===== src/rtl/regfile_sequencer_if.sv =====
// Bundle between the register-file sequencer and its surroundings: instruction
// request in, register-file / bus / ALU controls out.
interface regfile_sequencer_if #(
    parameter int AW = 2
);
    // Handshake: Exec is a level request with no ready. The sequencer samples it
    // only while Tstep == T0 and captures INSTR on that rising edge. While an
    // instruction is in flight Exec and INSTR are ignored. Holding Exec high
    // starts the next instruction in the T0 cycle that follows Done.
    logic          Exec;
    logic [9:0]    INSTR;

    logic          ENW;
    logic [AW-1:0] WRA;
    logic          ENR0;
    logic [AW-1:0] RDA0;
    logic          ENR1;
    logic [AW-1:0] RDA1;
    logic          ExtEn;
    logic          Gout;
    logic          ALU_En;
    logic [2:0]    ALU_Fn;
    logic          BSel;
    logic [9:0]    Imm;
    logic          Done;
    logic [1:0]    Tstep;

    modport master (
        output Exec, INSTR,
        input  ENW, WRA, ENR0, RDA0, ENR1, RDA1, ExtEn, Gout,
        input  ALU_En, ALU_Fn, BSel, Imm, Done, Tstep
    );

    modport slave (
        input  Exec, INSTR,
        output ENW, WRA, ENR0, RDA0, ENR1, RDA1, ExtEn, Gout,
        output ALU_En, ALU_Fn, BSel, Imm, Done, Tstep
    );
endinterface


===== src/rtl/regfile_sequencer.sv =====
// Multi-cycle control sequencer: latches one instruction per Exec request and
// walks T0..T2, decoding register-file, shared-bus and ALU controls from (Tstep, IR).
module regfile_sequencer #(
    parameter int OPW = 4,
    parameter int AW  = 2
) (
    input  logic                CLKb,
    input  logic                RSTn,
    regfile_sequencer_if.slave  bus
);

    localparam int IW = 10;

    typedef enum logic [1:0] {
        T0 = 2'd0,
        T1 = 2'd1,
        T2 = 2'd2,
        T3 = 2'd3
    } tstep_e;

    localparam logic [OPW-1:0] OP_LOAD = OPW'(0);
    localparam logic [OPW-1:0] OP_MOV  = OPW'(1);
    localparam logic [OPW-1:0] OP_ADD  = OPW'(2);
    localparam logic [OPW-1:0] OP_XOR  = OPW'(6);
    localparam logic [OPW-1:0] OP_NOT  = OPW'(7);
    localparam logic [OPW-1:0] OP_ADDI = OPW'(8);
    localparam logic [OPW-1:0] OP_SUBI = OPW'(9);

    tstep_e           r_state;
    tstep_e           w_next_state;
    logic [IW-1:0]    r_ir;

    logic [OPW-1:0]   w_op;
    logic [AW-1:0]    w_rx;
    logic [AW-1:0]    w_ry;
    logic [3:0]       w_imm4;
    logic             w_is_load;
    logic             w_is_mov;
    logic             w_is_alu2;
    logic             w_is_not;
    logic             w_is_imm;
    logic             w_is_multi;
    logic [2:0]       w_alu_fn;

    logic             w_enw;
    logic [AW-1:0]    w_wra;
    logic             w_enr0;
    logic [AW-1:0]    w_rda0;
    logic             w_enr1;
    logic [AW-1:0]    w_rda1;
    logic             w_exten;
    logic             w_gout;
    logic             w_alu_en;
    logic [2:0]       w_fn_out;
    logic             w_bsel;
    logic [IW-1:0]    w_imm;
    logic             w_done;

    assign w_op   = r_ir[IW-1 -: OPW];
    assign w_rx   = r_ir[4 +: AW];
    assign w_ry   = r_ir[2 +: AW];
    assign w_imm4 = r_ir[3:0];

    assign w_is_load  = (w_op == OP_LOAD);
    assign w_is_mov   = (w_op == OP_MOV);
    assign w_is_alu2  = (w_op >= OP_ADD) && (w_op <= OP_XOR);
    assign w_is_not   = (w_op == OP_NOT);
    assign w_is_imm   = (w_op == OP_ADDI) || (w_op == OP_SUBI);
    assign w_is_multi = w_is_alu2 || w_is_not || w_is_imm;

    // Register ops and NOT encode the function in opcode[2:0]; ADDI/SUBI map onto ADD/SUB.
    assign w_alu_fn = w_is_imm ? {2'b01, w_op[0]} : w_op[2:0];

    always_ff @(posedge CLKb or negedge RSTn) begin
        if (!RSTn) begin
            r_state <= T0;
            r_ir    <= '0;
        end else begin
            r_state <= w_next_state;
            if (r_state == T0 && bus.Exec) begin
                r_ir <= bus.INSTR;
            end
        end
    end

    always_comb begin
        w_next_state = T0;
        case (r_state)
            T0:      w_next_state = bus.Exec ? T1 : T0;
            T1:      w_next_state = w_is_multi ? T2 : T0;
            T2:      w_next_state = T0;
            default: w_next_state = T0;
        endcase
    end

    always_comb begin
        w_enw    = 1'b0;
        w_wra    = '0;
        w_enr0   = 1'b0;
        w_rda0   = '0;
        w_enr1   = 1'b0;
        w_rda1   = '0;
        w_exten  = 1'b0;
        w_gout   = 1'b0;
        w_alu_en = 1'b0;
        w_fn_out = 3'b000;
        w_bsel   = 1'b0;
        w_imm    = {{(IW-4){1'b0}}, w_imm4};
        w_done   = 1'b0;
        case (r_state)
            T1: begin
                if (w_is_load) begin
                    w_exten = 1'b1;
                    w_enw   = 1'b1;
                    w_wra   = w_rx;
                    w_done  = 1'b1;
                end else if (w_is_mov) begin
                    w_enr0 = 1'b1;
                    w_rda0 = w_ry;
                    w_enw  = 1'b1;
                    w_wra  = w_rx;
                    w_done = 1'b1;
                end else if (w_is_multi) begin
                    w_enr0   = 1'b1;
                    w_rda0   = w_rx;
                    w_alu_en = 1'b1;
                    w_fn_out = w_alu_fn;
                    if (w_is_alu2) begin
                        w_enr1 = 1'b1;
                        w_rda1 = w_ry;
                    end
                    w_bsel = w_is_imm;
                end else begin
                    // Undefined opcodes retire as a NOP.
                    w_done = 1'b1;
                end
            end
            T2: begin
                w_gout   = 1'b1;
                w_enw    = 1'b1;
                w_wra    = w_rx;
                w_fn_out = w_alu_fn;
                w_done   = 1'b1;
            end
            T3: begin
                w_imm = '0;
            end
            default: begin
            end
        endcase
    end

    assign bus.ENW    = w_enw;
    assign bus.WRA    = w_wra;
    assign bus.ENR0   = w_enr0;
    assign bus.RDA0   = w_rda0;
    assign bus.ENR1   = w_enr1;
    assign bus.RDA1   = w_rda1;
    assign bus.ExtEn  = w_exten;
    assign bus.Gout   = w_gout;
    assign bus.ALU_En = w_alu_en;
    assign bus.ALU_Fn = w_fn_out;
    assign bus.BSel   = w_bsel;
    assign bus.Imm    = w_imm;
    assign bus.Done   = w_done;
    assign bus.Tstep  = r_state;

endmodule


===== src/flat_wrapper.sv =====
// flat-port wrapper written by rule: the top's interface ports become plain ports
module regfile_sequencer_flat 
#(
    parameter int OPW = 4,
    parameter int AW  = 2
)
  (CLKb, RSTn, bus_Exec, bus_INSTR, bus_ENW, bus_WRA, bus_ENR0, bus_RDA0, bus_ENR1, bus_RDA1, bus_ExtEn, bus_Gout, bus_ALU_En, bus_ALU_Fn, bus_BSel, bus_Imm, bus_Done, bus_Tstep);
  regfile_sequencer_if #(.AW(AW)) bus_i ();
  input  logic CLKb;
  input  logic RSTn;
  input wire logic [$bits(bus_i.Exec)-1:0] bus_Exec;
  input wire logic [$bits(bus_i.INSTR)-1:0] bus_INSTR;
  output wire logic [$bits(bus_i.ENW)-1:0] bus_ENW;
  output wire logic [$bits(bus_i.WRA)-1:0] bus_WRA;
  output wire logic [$bits(bus_i.ENR0)-1:0] bus_ENR0;
  output wire logic [$bits(bus_i.RDA0)-1:0] bus_RDA0;
  output wire logic [$bits(bus_i.ENR1)-1:0] bus_ENR1;
  output wire logic [$bits(bus_i.RDA1)-1:0] bus_RDA1;
  output wire logic [$bits(bus_i.ExtEn)-1:0] bus_ExtEn;
  output wire logic [$bits(bus_i.Gout)-1:0] bus_Gout;
  output wire logic [$bits(bus_i.ALU_En)-1:0] bus_ALU_En;
  output wire logic [$bits(bus_i.ALU_Fn)-1:0] bus_ALU_Fn;
  output wire logic [$bits(bus_i.BSel)-1:0] bus_BSel;
  output wire logic [$bits(bus_i.Imm)-1:0] bus_Imm;
  output wire logic [$bits(bus_i.Done)-1:0] bus_Done;
  output wire logic [$bits(bus_i.Tstep)-1:0] bus_Tstep;
  assign bus_i.Exec = bus_Exec;
  assign bus_i.INSTR = bus_INSTR;
  assign bus_ENW = bus_i.ENW;
  assign bus_WRA = bus_i.WRA;
  assign bus_ENR0 = bus_i.ENR0;
  assign bus_RDA0 = bus_i.RDA0;
  assign bus_ENR1 = bus_i.ENR1;
  assign bus_RDA1 = bus_i.RDA1;
  assign bus_ExtEn = bus_i.ExtEn;
  assign bus_Gout = bus_i.Gout;
  assign bus_ALU_En = bus_i.ALU_En;
  assign bus_ALU_Fn = bus_i.ALU_Fn;
  assign bus_BSel = bus_i.BSel;
  assign bus_Imm = bus_i.Imm;
  assign bus_Done = bus_i.Done;
  assign bus_Tstep = bus_i.Tstep;
  regfile_sequencer #(.OPW(OPW), .AW(AW)) u_core (.CLKb(CLKb), .RSTn(RSTn), .bus(bus_i));
endmodule

===== config.mk =====
export PLATFORM = asap7
export DESIGN_NAME = regfile_sequencer_flat
export DESIGN_NICKNAME = d
export VERILOG_FILES = /design/src/rtl/regfile_sequencer_if.sv /design/src/rtl/regfile_sequencer.sv /design/src/flat_wrapper.sv
export SDC_FILE = /design/constraint.sdc
export NUM_CORES = 1
export LEC_CHECK = 0
export BUFFER_PORTS_ARGS = -buffer_cell BUFx2_ASAP7_75t_R
export CAP_MARGIN = 15
export CORE_ASPECT_RATIO = 0.7
export CORE_MARGIN = 2
export CORE_UTILIZATION = 46
export CORNER = WC
export CTS_CLUSTER_DIAMETER = 30
export CTS_CLUSTER_SIZE = 30
export DETAILED_ROUTE_END_ITERATION = 10
export GPL_TIMING_DRIVEN = 0
export PLACE_DENSITY = 0.79
export SYNTH_ARGS = -nofsm -noshare
export SYNTH_HDL_FRONTEND = slang
export SYNTH_SLANG_ARGS = --single-unit

===== constraint.sdc =====
# times in ps, capacitances in fF
create_clock -name CLKb -period 510 [get_ports CLKb]
set_clock_uncertainty 20 [all_clocks]
set_input_delay 102 -clock CLKb [delete_from_list [all_inputs] [get_ports CLKb]]
set_output_delay 102 -clock CLKb [all_outputs]
set_load 3 [all_outputs]

===== asap7_excerpts/config.mk =====
# Some lines of asap7/config.mk
# A value set with ?= is a default, which the design's own settings replace.
export DONT_USE_CELLS          = *x1p*_ASAP7* *xp*_ASAP7*
export DONT_USE_CELLS          += SDF* ICG*
export IO_PLACER_H             ?= M4
export IO_PLACER_V             ?= M5
export MIN_ROUTING_LAYER       ?= M2
export MIN_CLK_ROUTING_LAYER   ?= M4
export MAX_ROUTING_LAYER       ?= M7

===== asap7_excerpts/tech.lef =====
# Some lines of asap7/lef/asap7_tech_1x_201209.lef
LAYER M2
  TYPE ROUTING ;
  DIRECTION HORIZONTAL ;
  WIDTH 0.018 ;
  PITCH 0.045 0.036 ;
END M2
LAYER M3
  TYPE ROUTING ;
  DIRECTION VERTICAL ;
  PITCH 0.036 ;
  WIDTH 0.018 ;
END M3
LAYER M4
  TYPE ROUTING ;
  DIRECTION HORIZONTAL ;
  PITCH 0.048 ;
  WIDTH 0.024 ;
END M4
LAYER M5
  TYPE ROUTING ;
  DIRECTION VERTICAL ;
  PITCH 0.048 ;
  WIDTH 0.024 ;
END M5
LAYER M6
  TYPE ROUTING ;
  DIRECTION HORIZONTAL ;
  PITCH 0.064 ;
  WIDTH 0.032 ;
END M6
LAYER M7
  TYPE ROUTING ;
  DIRECTION VERTICAL ;
  PITCH 0.064 ;
  WIDTH 0.032 ;
  TYPE ROUTING ;
  DIRECTION VERTICAL ;
END M7
# Some lines of asap7/lef/asap7sc7p5t_28_R_1x_220121a.lef
SITE asap7sc7p5t
  CLASS CORE ;
  SIZE 0.054 BY 0.270 ;
END asap7sc7p5t

===== asap7_excerpts/setRC.tcl =====
# Some lines of asap7/setRC.tcl
# kohm/um and fF/um, for estimates until the routed wires are extracted.
set_layer_rc -layer M2 -resistance 4.62311E-02 -capacitance 1.84542E-01
set_layer_rc -layer M3 -resistance 3.63251E-02 -capacitance 1.53955E-01
set_layer_rc -layer M4 -resistance 2.03083E-02 -capacitance 1.89434E-01
set_layer_rc -layer M5 -resistance 1.93005E-02 -capacitance 1.71593E-01
set_layer_rc -layer M6 -resistance 1.18619E-02 -capacitance 1.76146E-01
set_layer_rc -layer M7 -resistance 1.25311E-02 -capacitance 1.47030E-01
set_wire_rc -signal -resistance 3.23151E-02 -capacitance 1.73323E-01
set_wire_rc -clock -resistance 5.13971E-02 -capacitance 1.44549E-01

===== asap7_excerpts/cells.lib =====
/* Excerpt of the cell library that the flow read, with its values unchanged. Cells: for some kinds
   of gate, the type with the most total area after synthesis of run 1. Some cells of the worst
   setup path after synthesis of run 1 are included. Delay tables are given for some arcs of that
   path. Where several tables fit an arc's edges, the slowest sets its delay; tables that set no
   delay on this path are left out. All files have the units and conditions of the first. Everything
   else is left out. */
/* asap7/lib/NLDM/asap7sc7p5t_AO_RVT_SS_nldm_211120.lib.gz */
library (asap7sc7p5t_AO_RVT_SS_nldm_211120) {
  delay_model : table_lookup;
  capacitive_load_unit (1,ff);
  leakage_power_unit : "1pW";
  time_unit : "1ps";
  voltage_unit : "1V";
  nom_temperature : 100;
  nom_voltage : 0.63;
  operating_conditions (PVT_0P63V_100C) {
    process : 1;
    temperature : 100;
    voltage : 0.63;
  }
  cell (AO21x1_ASAP7_75t_R) {
    area : 0.08748;
    leakage_power () {
      value : 1595.57;
    }
    pin (Y) {
      direction : output;
      function : "(A1 * A2) + (B)";
      max_capacitance : 46.08;
    }
    pin (A1) {
      direction : input;
      capacitance : 0.514506;
      rise_capacitance : 0.514506;
      fall_capacitance : 0.50706;
    }
    pin (A2) {
      direction : input;
      capacitance : 0.528252;
      rise_capacitance : 0.528014;
      fall_capacitance : 0.528252;
    }
    pin (B) {
      direction : input;
      capacitance : 0.529141;
      rise_capacitance : 0.525341;
      fall_capacitance : 0.529141;
    }
  }
}
/* asap7/lib/NLDM/asap7sc7p5t_INVBUF_RVT_SS_nldm_220122.lib.gz */
library (asap7sc7p5t_INVBUF_RVT_SS_nldm_211120) {
  cell (BUFx2_ASAP7_75t_R) {
    area : 0.0729;
    leakage_power () {
      value : 1885.9;
    }
    pin (Y) {
      direction : output;
      function : "A";
      max_capacitance : 92.16;
    }
    pin (A) {
      direction : input;
      capacitance : 0.5065;
      rise_capacitance : 0.5065;
      fall_capacitance : 0.506375;
    }
  }
}
/* asap7/lib/NLDM/asap7sc7p5t_SEQ_RVT_SS_nldm_220123.lib */
library (asap7sc7p5t_SEQ_RVT_SS_nldm_220123) {
  lu_table_template (delay_template_7x7) {
    variable_1 : input_net_transition;
    variable_2 : total_output_net_capacitance;
  }
  cell (DFFASRHQNx1_ASAP7_75t_R) {
    area : 0.37908;
    leakage_power () {
      value : 4004.39;
    }
    pin (QN) {
      direction : output;
      function : "IQN";
      max_capacitance : 46.08;
      timing () {
        related_pin : "CLK";
        timing_sense : non_unate;
        timing_type : rising_edge;
        cell_fall (delay_template_7x7) {
          index_1 ("5, 10, 20, 40, 80, 160, 320");
          index_2 ("0.72, 1.44, 2.88, 5.76, 11.52, 23.04, 46.08");
          values ( \
            "80.3453, 89.6984, 103.894, 124.444, 157.11, 215.258, 327.35", \
            "82.1774, 91.5516, 105.75, 126.286, 158.988, 217.08, 329.112", \
            "85.879, 95.2297, 109.433, 129.978, 162.66, 220.817, 332.963", \
            "92.7843, 102.134, 116.347, 136.878, 169.595, 227.733, 339.94", \
            "103.8, 113.186, 127.4, 147.952, 180.674, 238.76, 350.848", \
            "119.48, 128.851, 143.06, 163.615, 196.357, 254.443, 366.515", \
            "141.763, 151.05, 165.217, 185.76, 218.484, 276.574, 388.898" \
          );
        }
      }
    }
    pin (CLK) {
      direction : input;
      capacitance : 0.433982;
      rise_capacitance : 0.433982;
      fall_capacitance : 0.433396;
    }
    pin (D) {
      direction : input;
      capacitance : 0.527811;
      rise_capacitance : 0.527811;
      fall_capacitance : 0.521693;
    }
    pin (RESETN) {
      direction : input;
      capacitance : 0.704025;
      rise_capacitance : 0.704025;
      fall_capacitance : 0.701066;
    }
    pin (SETN) {
      direction : input;
      capacitance : 1.02641;
      rise_capacitance : 1.02641;
      fall_capacitance : 1.0259;
    }
    ff (IQN,IQNN) {
      clear : "!SETN";
      clocked_on : "CLK";
      next_state : "!D";
      preset : "!RESETN";
    }
  }
}
/* asap7/lib/NLDM/asap7sc7p5t_SIMPLE_RVT_SS_nldm_211120.lib.gz */
library (asap7sc7p5t_SIMPLE_RVT_SS_nldm_211120) {
  lu_table_template (delay_template_7x7_x1) {
    variable_1 : input_net_transition;
    variable_2 : total_output_net_capacitance;
  }
  cell (NOR2x1_ASAP7_75t_R) {
    area : 0.08748;
    leakage_power () {
      value : 1352.53;
    }
    pin (Y) {
      direction : output;
      function : "(!A * !B)";
      max_capacitance : 46.08;
    }
    pin (A) {
      direction : input;
      capacitance : 0.940205;
      rise_capacitance : 0.913092;
      fall_capacitance : 0.940205;
    }
    pin (B) {
      direction : input;
      capacitance : 0.955654;
      rise_capacitance : 0.955654;
      fall_capacitance : 0.953931;
    }
  }
  cell (XNOR2x1_ASAP7_75t_R) {
    area : 0.17496;
    pin (Y) {
      direction : output;
      function : "(A * B) + (!A * !B)";
      max_capacitance : 46.08;
      timing () {
        related_pin : "B";
        timing_sense : positive_unate;
        timing_type : combinational;
        when : "A";
        cell_fall (delay_template_7x7_x1) {
          index_1 ("5, 10, 20, 40, 80, 160, 320");
          index_2 ("0.72, 1.44, 2.88, 5.76, 11.52, 23.04, 46.08");
          values ( \
            "25.6039, 29.362, 36.19, 49.0991, 74.3817, 124.665, 224.967", \
            "27.3878, 31.1442, 37.9753, 50.8912, 76.1855, 126.468, 226.774", \
            "31.0089, 34.7693, 41.5887, 54.5123, 79.8157, 130.099, 230.442", \
            "37.6758, 41.4012, 48.2223, 61.1759, 86.5101, 136.838, 237.168", \
            "47.159, 50.9787, 57.9874, 70.9443, 96.3094, 146.604, 246.973", \
            "59.9418, 64.0794, 71.2267, 84.2843, 109.679, 159.972, 260.304", \
            "75.9462, 80.4552, 88.0452, 101.299, 126.526, 176.738, 277.185" \
          );
        }
      }
    }
    pin (A) {
      direction : input;
      capacitance : 1.3931;
      rise_capacitance : 1.38115;
      fall_capacitance : 1.3931;
    }
    pin (B) {
      direction : input;
      capacitance : 1.40192;
      rise_capacitance : 1.39616;
      fall_capacitance : 1.40192;
    }
  }
}

== After elaboration in Yosys (flattened, before gate mapping) ==
Cells that the tools add are included.

* Register bits: 12
* Input port bits: 13
* Output and inout bits: 29
* Word-level logic and storage cells: 65

* Order comparisons: 2
* Equal/unequal tests: 7
* Mux-type cells: 47
* Reductions and logical operators: 7

{| class="wikitable"
|+ Operators by type and width
! cell !! number
|-
| 2-to-1 mux 1 bit || 25
|-
| 2-to-1 mux 2 bit || 12
|-
| 2-to-1 mux 3 bit || 4
|-
| == test 4 bit (second input constant) || 2
|-
| one-hot mux 2 bit (2 select lines) || 2
|-
| one-hot mux 3 bit (2 select lines) || 1
|-
| == test 2 bit (second input constant) || 2
|-
| == test 4 x 1 -> 1 bit (second input constant) || 1
|-
| == test 4 x 3 -> 1 bit (second input constant) || 1
|-
| greater-or-equal comparator 4 x 2 -> 1 bit (second input constant) || 1
|-
| less-or-equal comparator 4 x 3 -> 1 bit (second input constant) || 1
|-
| logical NOT 4 bit || 1
|-
| 2-to-1 mux 4 bit || 1
|-
| one-hot mux 1 bit (2 select lines) || 2
|-
| logical OR 1 bit || 3
|-
| == test 2 x 1 -> 1 bit (second input constant) || 1
|-
| logical AND 1 bit || 2
|-
| logical NOT 2 bit || 1
|}

== Longest topological paths before layout ==
Gate-level depths: netlist of run 1.

* Depth in word-level cells: 8
* Depth in mapped cells: 5
* Gate-level depth less buffers: 4

== Worst setup path after synthesis of run 1 ==
Ideal clock, no wire load.

* Kind: register -> output
* Start point: reg u_core.r_ir[8]
* End point: out bus_RDA0[0]
* Data arrival time: 311.6 ps
* Required time: 388.0 ps
* Slack: 76.4 ps
* Cell stages (with the launch flop): 6
* Buffers on the path: 1
* Path through: DFFASRHQNx1 > AND2x4 > XNOR2x1 > OR3x1 > BUFx6f > OAI22x1

* Cells in the longest elaborated chain, start to end: 8
* Elaborated cells between the ends (all ways): 15
* Classes of those cells: 2 x order compare; 4 x eq/ne; 4 x mux; 5 x reduce/logical

{| class="wikitable"
|+ RTL lines
! item !! RTL line !! text
|-
| from (decl) || regfile_sequencer.sv:31 || <nowiki>logic [IW-1:0] r_ir;</nowiki>
|-
| from (signal assigned) || regfile_sequencer.sv:81 || <nowiki>r_ir <= bus.INSTR;</nowiki>
|-
| greater-or-equal comparator 4 x 2 -> 1 bit / less-or-equal comparator 4 x 3 -> 1 bit (equally long branches) || regfile_sequencer.sv:66 || <nowiki>assign w_is_alu2 = (w_op >= OP_ADD) && (w_op <= OP_XOR);</nowiki>
|-
| logical AND 1 bit || regfile_sequencer.sv:66 ||
|-
| logical OR 1 bit (2 in series) || regfile_sequencer.sv:69 || <nowiki>assign w_is_multi = w_is_alu2 || w_is_not || w_is_imm;</nowiki>
|-
| 2-to-1 mux 2 bit || regfile_sequencer.sv:123 || <nowiki>end else if (w_is_multi) begin</nowiki>
|-
| 2-to-1 mux 2 bit || regfile_sequencer.sv:117 || <nowiki>end else if (w_is_mov) begin</nowiki>
|-
| 2-to-1 mux 2 bit (*) || regfile_sequencer.sv:112 || <nowiki>if (w_is_load) begin</nowiki>
|-
| 2-to-1 mux 2 bit (*) || regfile_sequencer.sv:110 || <nowiki>case (r_state)</nowiki>
|-
| to (decl) || flat_wrapper.sv:16 || <nowiki>output wire logic [$bits(bus_i.RDA0)-1:0] bus_RDA0;</nowiki>
|}

Mark *: on every way between the ends. The rest lies on a longest branch, timed or not.

== Worst setup path after layout of run 1 ==
* Start point: reg u_core.r_state[0], in the netlist u_core.bus.Tstep[0]
* End point: out bus_RDA1[1]

* Cells in the longest elaborated chain, start to end: 2

{| class="wikitable"
|+ RTL lines
! item !! RTL line !! text
|-
| from (decl) || regfile_sequencer.sv:29 || <nowiki>tstep_e r_state;</nowiki>
|-
| from (signal assigned) || regfile_sequencer.sv:79 || <nowiki>r_state <= w_next_state;</nowiki>
|-
| == test 2 x 1 -> 1 bit || regfile_sequencer.sv:110 ||
|-
| 2-to-1 mux 2 bit || regfile_sequencer.sv:110 ||
|-
| to (decl) || flat_wrapper.sv:18 || <nowiki>output wire logic [$bits(bus_i.RDA1)-1:0] bus_RDA1;</nowiki>
|}

Every way passes these cells.

== Use of the excerpt's cells after synthesis of run 1 ==
{| class="wikitable"
|+ Cells by type
! cell type !! number !! area (um^2)
|-
| DFFASRHQNx1 || 12 || 4.549
|-
| NOR2x1 || 20 || 1.750
|-
| AO21x1 || 13 || 1.137
|-
| BUFx2 || 7 || 0.510
|-
| XNOR2x1 || 1 || 0.175
|-
| types not in the excerpt (18) || 33 || 2.887
|-
| all cells || 86 || 11.008
|}

== Slew, load and delay along the worst setup path after synthesis of run 1 ==
Ideal clock, no wire load.

* Kind: register -> output
* Clock arrival at the launching flip-flop: 0.0 ps

{| class="wikitable"
|+ Arcs
! cell type !! pins !! transitions !! input slew (ps) !! fanout !! load capacitance (fF) !! arc delay (ps) !! output arrival (ps)
|-
| DFFASRHQNx1 || CLK -> QN || rise -> fall || 0.0 || 7 || 4.73 || 115.2 || 115.2
|-
| AND2x4 || B -> Y || fall -> fall || 77.4 || 2 || 1.95 || 48.0 || 163.3
|-
| XNOR2x1 || B -> Y || fall -> fall || 15.4 || 2 || 1.04 || 31.0 || 194.3
|-
| OR3x1 || C -> Y || fall -> fall || 26.7 || 1 || 1.12 || 50.6 || 244.8
|-
| BUFx6f || A -> Y || fall -> fall || 24.7 || 5 || 5.02 || 33.0 || 277.8
|-
| OAI22x1 || A2 -> Y || fall -> rise || 16.0 || 1 || 3.00 || 33.8 || 311.6
|}

* Data arrival time: 311.6 ps
* Required time: 388.0 ps
* Slack: 76.4 ps

==> results.cfg, run 1 <==
[timing]
report.final.setup_viol = 0
slew_limit_headroom_pct = 69.6
timing.hold.ws_ps = 17.8
setup_slack_ps = 7.60
worst_pin_slew_ps = 97.3
max_clock_freq_mhz = 1990
final_min_period_over_clock_period_pct = 98.5
timing_max_transition_violations_final = 0
grt_setup_unrepaired = yes
layout_min_cycle_time_ps = 502
final-hold-violation-count = 0

[floorplanning]
dieWidth_um = 9.85
top_level_ports = 42
floorplan.initialDensity_pct = 50.4
coreArea_um2 = 21.8
die_height_um = 8.09
floorplan.die_area_um2 = 79.7
placement_rows = 14

[setup_path]
path_class = register to primary output
worst-r2r-setup-slack_ps = 126
timing.critical_path.fanout_max = 5
rr_startpoint = u_core.bus.Tstep[1]
data_required_critical_path_ps = 388
critPathLaunchType = register
reg2reg_to = u_core.r_ir[1]
worst_reg2reg_path_length_in_cells = 6
endpoint_class_of_the_critical_path = primary output
worst_ep_arrival_time_ps = 380

[cts]
clock_edge_transition_at_the_registers_on_the_reported_setup_and_hold_paths_ps = 37
clock_tree.htree_level_count = 1
clockRootBuffer = BUFx2
clock-sinks = 12
tritoncts.num_buffers = 3
max-clock-path-buffers = 2
tritoncts = built
insertion_delay_ps = 61

[route]
drt_wl_total_um = 293
drt_drc_violations_left = 0
drt_first_iter_violations = 28
routed-via-count = 967
detailedRoute.firstPassIterationCount = 2
antenna_violating_nets_post_route = 0
drt-wirelength-per-cell_um = 1.64
vias_per_cell = 5.40

[pwr]
p_total_uw = 190
p_leak_uw = 0.201
vdd_drop_max_uv = 5620
p_per_area_nw_per_um2 = 11400

[synth]
post_synth_num_cell_types = 23
synth_top_cells_by_area = DFFASRHQNx1 41%, NOR2x1 16%, AO21x1 10%
synth_seq_area_share_pct = 41.3
postSynthAreaPerCell_um2 = 0.128
cell_area_after_technology_mapping_um2 = 11.0
synth_area_leader_cell = DFFASRHQNx1
syn_inst = 86
synthDominantCellAreaShare_pct = 41.3
ys_seq_elements = 12
synth.yosys.warnings = 1

[global_routing]
largest_net_degree_at_the_start_of_global_routing = 13
grt_use_total_pct = 4.32
grt_pass1_vias = 881
grt_overflow = 0
grt_first_pass_wirelength_um = 447

[final_layout]
layout-area-overhead-vs-synth_pct = 51.1
post_layout_util_pct = 76.2
drive_gt1_share_pct = 44.4
nets = 165
n_diodes = 0

[placement]
detailedPlacementHpwl_um = 229
detailedPlace.worstSlack_ps = 34.8
port-buffer-count = 35
gp_routability_congestion = 0.493

[run]
total_of_max_cap_violations = 0

[status]
run_status = completed

[worst_hold_path]
hold_path_class = input port to async pin
layer usage:
layer | routed length (µm) | global-route usage [%]
M7 | 0 | 0
M4 | 38 | 2.35
M3 | 124 | 7.04
M6 | 0 | 0
M5 | 21 | 2.52
M2 | 108 | 9.52
flip-flops by register name, indices dropped and copies added, names as in the netlist:
register / flops
u_core.bus.Tstep: 2
u_core.r_ir: 10
timing repair:
action / 4_1_cts / 5_1_grt
setup buffers: 7 / 4
hold buffers: 0 / 0
endpoints found under the setup margin: 12 / 11
pin swaps: 1 / 3
gates resized for setup: 1 / 11
endpoints found under the hold margin: 0 / 0
cell usage after synthesis (all sizes together):
master and instances:
AOI21 2, AO21 13, OR3 4, AO32 1
OAI22 2, XNOR2 1, AND3 1, AND5 1
INV 10, TIEHI 1, OAI21 1, AND4 1
AND2 4, NAND2 1, NOR2 20, BUF 10
DFFASRHQN 12, TIELO 1
where the power goes:
part	total (µW)	switching, µW	internal (µW)	leakage, µW
clock network	17.1	7.28	9.83	0.00613
registers	50.9	14.3	36.5	0.0275
logic	122	63.6	58.4	0.168
total	190	85.3	105	0.201
layout by cell type, fill, tap and decap left out, types with 2 or more instances in the layout:
cell type,netlist,final
OAI22x1,2,2
AO21x1,13,13
INVx1,8,7
BUFx3,2,10
AND2x4,2,3
TIEHIx1,1,12
OR3x1,4,4
BUFx2,7,46
AOI21x1,2,2
NOR2x1,20,20
DFFASRHQNx1,12,12
BUFx6f,1,2
TIELOx1,1,6
logic make-up after synthesis:
kind of cell              synth area share (%)
other                                    0.795
DFF                                       41.3
AOI/OAI and AO/OA                         17.2
and+or+nand+nor                           26.9
xor gates and xnor gates                  1.59
buffers and inverters                     12.2
critical path, stage by stage (launching register included):
cell	delay [ps]
DFFASRHQNx1	128
OR3x1	72
OR3x1	62
NOR2x1	21
BUFx3	35
layout make-up:
| cell class | count | area [µm²] |
|---|---|---|
| sequential | 12 | 4.55 |
| buffer | 9 | 0.758 |
| fill | 116 | 5.21 |
| inverter | 10 | 0.525 |
| tie | 18 | 0.787 |
| timing repair buffer | 46 | 3.54 |
| multi-input combinational | 52 | 5.26 |
| tap | 28 | 0.816 |
| clock buffer | 4 | 0.394 |
worst max-delay path by stage:
| stage | from | cells past startpoint | slack [ps] | end |
|---|---|---|---|---|
| final | u_core.bus.Tstep[0] | 4 | 8 | bus_RDA1[1] |
| after CTS | u_core.bus.Tstep[0] | 6 | 0.4 | bus_ALU_Fn[1] |
| after global routing | u_core.bus.Tstep[0] | 5 | -7 | bus_WRA[0] |
| after detailed placement | u_core.r_ir[8] | 6 | 35 | bus_RDA0[0] |
| after global placement | u_core.r_ir[8] | 6 | 34 | bus_RDA0[0] |
| after floorplan | u_core.r_ir[8] | 5 | 76 | bus_RDA0[0] |
through the flow:
step                      instance area [µm²]  instances  TNS (ps)
after global routing                     16.6        179     -37.8
after global placement                   15.1        165         0
final                                    16.6        179         0
after floorplan                          11.7        102         0
after CTS                                16.0        176         0
after detailed placement                 15.1        165         0
(Power assumes the default switching activity.)
==> run 2: changes to the inputs <==
ABC_CLOCK_PERIOD_IN_PS = 510   (was not set)
CORE_UTILIZATION = 48   (was 46)
CTS_BUF_LIST = BUFx2_ASAP7_75t_R BUFx4_ASAP7_75t_R BUFx8_ASAP7_75t_R   (was not set)
PLACE_DENSITY = 0.82   (was 0.79)
==> run 2 against run 1 <==
Net effect:
- via count is 7.7% lower
- routed wire length is 6.8% lower
- total power is 6.2% lower
- non-clock buffer count is 4 lower
- die area is 2.3% lower
- largest power group unchanged
==> results.cfg, run 2 (same netlist as run 1, synthesis figures left out) <==
[timing]
max_clock_freq_mhz = 1970
worst_pin_slew_ps = 93.7
slew_limit_headroom_pct = 70.7
timing.hold.ws_ps = 20.5
report.final.setup_viol = 0
final_min_period_over_clock_period_pct = 99.3
layout_min_cycle_time_ps = 506
final-hold-violation-count = 0
grt_setup_unrepaired = yes
timing_max_transition_violations_final = 0

[cts]
clock_tree.htree_level_count = 1
insertion_delay_ps = 60
ctsHoldBuffers = 0
clock_edge_transition_at_the_registers_on_the_reported_setup_and_hold_paths_ps = 32
tritoncts = built
max-clock-path-buffers = 2
tritoncts.num_buffers = 3
clockRootBuffer = BUFx2
clock-sinks = 12

[placement]
port-buffer-count = 35
placed_area_um2 = 15.1
gp_routability_congestion = 0.496
detailedPlacementHpwl_um = 225

[setup_path]
worst_ep_arrival_time_ps = 384
timing.critical_path.fanout_max = 5
critPathMaxStageDelay_ps = 103
critPathSlowestCell = DFFASRHQNx1
timing.critical_path.cells = AND2x4 -> XNOR2x1 -> OR3x1 -> BUFx6f -> OAI22x1 -> BUFx3
path_class = register to primary output
endpoint_class_of_the_critical_path = primary output
critPathLaunchType = register
data_required_critical_path_ps = 388

[route]
highest_layer = M5
antenna_violating_nets_post_route = 0
drt_drc_violations_left = 0
m3_wirelength_um = 117
routed-via-count = 893
drt_first_iter_violations = 11
drt-wirelength-per-cell_um = 1.57
detailedRoute.firstPassIterationCount = 3
m2_length_um = 108
vias_per_cell = 5.13
drt_wl_total_um = 273
wl_m4_um = 32

[pwr]
p_leak_uw = 0.187
p_total_uw = 178
p_per_area_nw_per_um2 = 11200
vdd_drop_max_uv = 5870

[floorplanning]
placement_rows = 14
coreArea_um2 = 21.4
floorplan.die_area_um2 = 77.8
floorplan.initialDensity_pct = 51.4
die_height_um = 8.01
top_level_ports = 42
dieWidth_um = 9.72

[final_layout]
nets = 161
layout-area-overhead-vs-synth_pct = 44.4
largest_reg_flops = 10
post_layout_util_pct = 74.1
fin_area_um2 = 15.9
drive_gt1_share_pct = 42.5
final_common_cell = BUFx2
largest_register = u_core.r_ir
mostFrequentLayoutCells = 42 x BUFx2, 20 x NOR2x1, 13 x AO21x1, 12 x DFFASRHQNx1, 12 x TIEHIx1
n_diodes = 0

[global_routing]
largest_net_degree_at_the_start_of_global_routing = 13
grt_use_total_pct = 4.42
grt_overflow = 0
grt_first_pass_wirelength_um = 451
grt_pass1_vias = 862

[run]
total_of_max_cap_violations = 0

[worst_hold_path]
hold_path_class = input port to async pin

[status]
run_status = completed
-- run 2: cell types whose count changed in the layout (fill, tap and decap cells not counted), sizes merged --
cell  change
BUF       -5
-- run 2: final cells by class --
cell class,instances,area [µm²]
repair buffers,41,3.12
flip-flops and latches,12,4.55
fillers,141,5.54
well taps,28,0.816
inverters,10,0.539
tie cells,18,0.787
plain buffers,10,0.831
multi-input cells,52,5.03
clock buffers,3,0.219
-- run 2: what timing repair did --
item | CTS | global route
setup endpoints to repair | 12 | 11
pin swaps | 0 | 6
resized for setup | 0 | 10
setup buffers | 5 | 1
-- run 2: worst max-delay path, delay by kind of cell (launching register included) --
kind	cells	cell delay [ps]
flops	1	103
simple gates	2	94
buf+inv	2	75
xor+xnor	1	31
compound gates	1	19
-- run 2: final timing paths --
check                                         start              to  slack (ps)  cells past startpoint
worst max-delay path                 u_core.r_ir[8]     bus_RDA0[1]           4                      6
worst min-delay path                           RSTn  u_core.r_ir[3]          21                      1
worst max register to register  u_core.bus.Tstep[0]  u_core.r_ir[3]         147                      5
worst min register to register       u_core.r_ir[1]  u_core.r_ir[1]          96                      2
max in group asynchronous                      RSTn  u_core.r_ir[7]         423                      1
min in group CLKb                      bus_INSTR[9]  u_core.r_ir[9]          48                      2
-- run 2: power breakdown --
part	switching (µW)	internal [µW]	total (µW)
Clock	6.76	4.71	11.5
Sequential	14.5	36.5	51.0
Combinational	61.0	54.8	116
Total	82.2	96.0	178
-- run 2: layer usage --
layer / vias to the layer above / global-route usage, %
M6: 0 / 0
M7: - / 0
M3: 71 / 7.20
M2: 429 / 9.81
M1: 370 / -
M5: 0 / 1.91
M4: 23 / 2.91
-- run 2: per-stage QoR --
| step | setup TNS [ps] | instances | setup WS (ps) |
|---|---|---|---|
| 4_1_cts | 0 | 173 | 2.97 |
| 6_report | 0 | 174 | 3.51 |
| 2_1_floorplan | 0 | 102 | 76.4 |
| 5_1_grt | -51.1 | 174 | -9.53 |
| 3_5_place_dp | 0 | 165 | 32.7 |
| 3_3_place_gp | 0 | 165 | 34.1 |
==> run 3: changes to the inputs <==
CORE_UTILIZATION = 46   (was 48)
CTS_BUF_LIST = not set   (was BUFx2_ASAP7_75t_R BUFx4_ASAP7_75t_R BUFx8_ASAP7_75t_R)
PLACE_DENSITY = not set   (was 0.82)
PLACE_DENSITY_LB_ADDON = 0.2   (was not set)
==> run 3 against run 2 <==
Net effect:
- die area grew 2.4%
- critical path depth is the same
- worst hold slack improved by 2.4 ps
- critical endpoint unchanged
- critical path type unchanged
- sequential power hardly changed
- final cell count rose by 2.9%
==> results.cfg, run 3 (same netlist as run 1, synthesis figures left out) <==
[status]
run_status = completed

[setup_path]
path_class = register to primary output
reg2reg_to = u_core.r_ir[2]
data_required_critical_path_ps = 388
worst_ep_arrival_time_ps = 383
rr_startpoint = u_core.bus.Tstep[0]
cp_launch_point = u_core.r_ir[8]
worst_reg2reg_path_length_in_cells = 5
worst-r2r-setup-slack_ps = 147
timing.critical_path.fanout_max = 5
critPathLaunchType = register
timing.critical_path.to = bus_RDA0[1]
endpoint_class_of_the_critical_path = primary output

[timing]
timing_max_transition_violations_final = 0
timing.hold.ws_ps = 22.9
report.final.setup_viol = 0
final-hold-violation-count = 0
layout_min_cycle_time_ps = 505
worst_pin_slew_ps = 93.9
final_min_period_over_clock_period_pct = 99.1
grt_setup_unrepaired = yes
slew_limit_headroom_pct = 70.7
max_clock_freq_mhz = 1980

[placement]
port-buffer-count = 35
post-place-cells = 165
detailedPlacementHpwl_um = 238
gp_routability_congestion = 0.486

[pwr]
switching_share_pct = 45.5
internal-power_uw = 100
vdd_drop_max_uv = 5800
comb_power_share_pct = 66.0
share_seq_of_total_power_pct = 27.9
clockPowerShare_pct = 6.1
p_per_area_nw_per_um2 = 11300
power.switching_uw = 83.6
p_leak_uw = 0.191

[final_layout]
final_common_cell = BUFx2
layout-area-overhead-vs-synth_pct = 47.4
largest_register = u_core.r_ir
drive_gt1_share_pct = 43.7
nets = 166
post_layout_nonfiller_instances = 179
largest_reg_flops = 10
mostFrequentLayoutCells = 48 x BUFx2, 20 x NOR2x1, 13 x AO21x1, 12 x DFFASRHQNx1, 12 x TIEHIx1
n_diodes = 0

[route]
drt-wirelength-per-cell_um = 1.60
detailedRoute.firstPassIterationCount = 4
drt_first_iter_violations = 47
vias_per_cell = 5.18
drt_drc_violations_left = 0
highest_layer = M5
wl_m4_um = 28
m3_wirelength_um = 117
routed-via-count = 928
m2_length_um = 116
drt_wl_total_um = 287
antenna_violating_nets_post_route = 0

[global_routing]
grt_overflow = 0
grt_pass1_vias = 902
grt_first_pass_wirelength_um = 462
largest_net_degree_at_the_start_of_global_routing = 13
grt_use_total_pct = 4.52

[floorplanning]
coreArea_um2 = 21.8
die_height_um = 8.09
top_level_ports = 42
floorplan.initialDensity_pct = 50.4
dieWidth_um = 9.85
floorplan.die_area_um2 = 79.7
placement_rows = 14

[cts]
tritoncts.num_buffers = 3
ctsHoldBuffers = 0
clock_edge_transition_at_the_registers_on_the_reported_setup_and_hold_paths_ps = 32
clock_tree.htree_level_count = 1
max-clock-path-buffers = 2
tritoncts = built
insertion_delay_ps = 58
clock-sinks = 12
clockRootBuffer = BUFx2

[worst_hold_path]
hold_path_class = input port to async pin

[run]
total_of_max_cap_violations = 0
==> run 3: changes by cell type in the layout (fill, tap and decap cells not counted), sizes merged <==
cell  before  now
BUF       54   59
==> run 3: routing by layer <==
| layer | global-route usage (%) | up-vias |
|---|---|---|
| M7 | 0 | - |
| M6 | 0 | 0 |
| M5 | 2.47 | 0 |
| M4 | 2.05 | 26 |
| M3 | 7.77 | 67 |
| M2 | 10.0 | 456 |
| M1 | - | 379 |
==> run 3: through the flow <==
stage	cell area, µm²	util [%]	total power (µW)	setup slack, ps	setup TNS [ps]
after global routing	16.2	74.3	192	-11.3	-62.9
after CTS	15.7	72.0	177	0.455	0
after detailed placement	15.1	69.0	160	30.8	0
after global placement	15.1	69.0	159	36.7	0
after floorplan	11.7	-	130	76.4	0
final	16.2	74.3	184	4.63	0
==> run 3: timing repair <==
action | CTS | global route
setup endpoints to repair | 12 | 12
gates resized for setup | 0 | 9
pin swaps | 0 | 2
setup buffers | 6 | 5
==> run 3: power groups by stage <==
stage / Sequential [µW] / Clock, µW / Combinational (µW)
2_1_floorplan: 52.9 / 0 / 77.5
3_3_place_gp: 54.9 / 0 / 104
3_5_place_dp: 55.2 / 0 / 105
4_1_cts: 51.0 / 11.5 / 114
5_1_grt: 52.3 / 12.5 / 128
6_report: 51.2 / 11.2 / 121
==> run 3: critical path, cell delays in order (launching register included) <==
cell         delay, ps
DFFASRHQNx1        106
AND2x4              42
XNOR2x1             31
OR3x1               51
BUFx6f              34
OAI22x1             20
BUFx3               40
==> run 3: worst min path at each step <==
stage                     depth (start not counted)                  end  slack, ps
after floorplan                                   0  u_core.bus.Tstep[0]         54
after global placement                            1       u_core.r_ir[1]         94
after detailed placement                          1       u_core.r_ir[2]         95
after CTS                                         1       u_core.r_ir[2]         23
after global routing                              1       u_core.r_ir[4]         20
final                                             1       u_core.r_ir[1]         23
==> run 3: cell type report <==
type                            count  area (µm²)
Timing Repair Buffer               46        3.47
Tap cell                           28       0.816
Multi-Input combinational cell     52        5.03
Sequential cell                    12        4.55
Fill cell                         134        5.61
Clock buffer                        3       0.219
Inverter                           10       0.525
Tie cell                           18       0.787
Buffer                             10       0.831
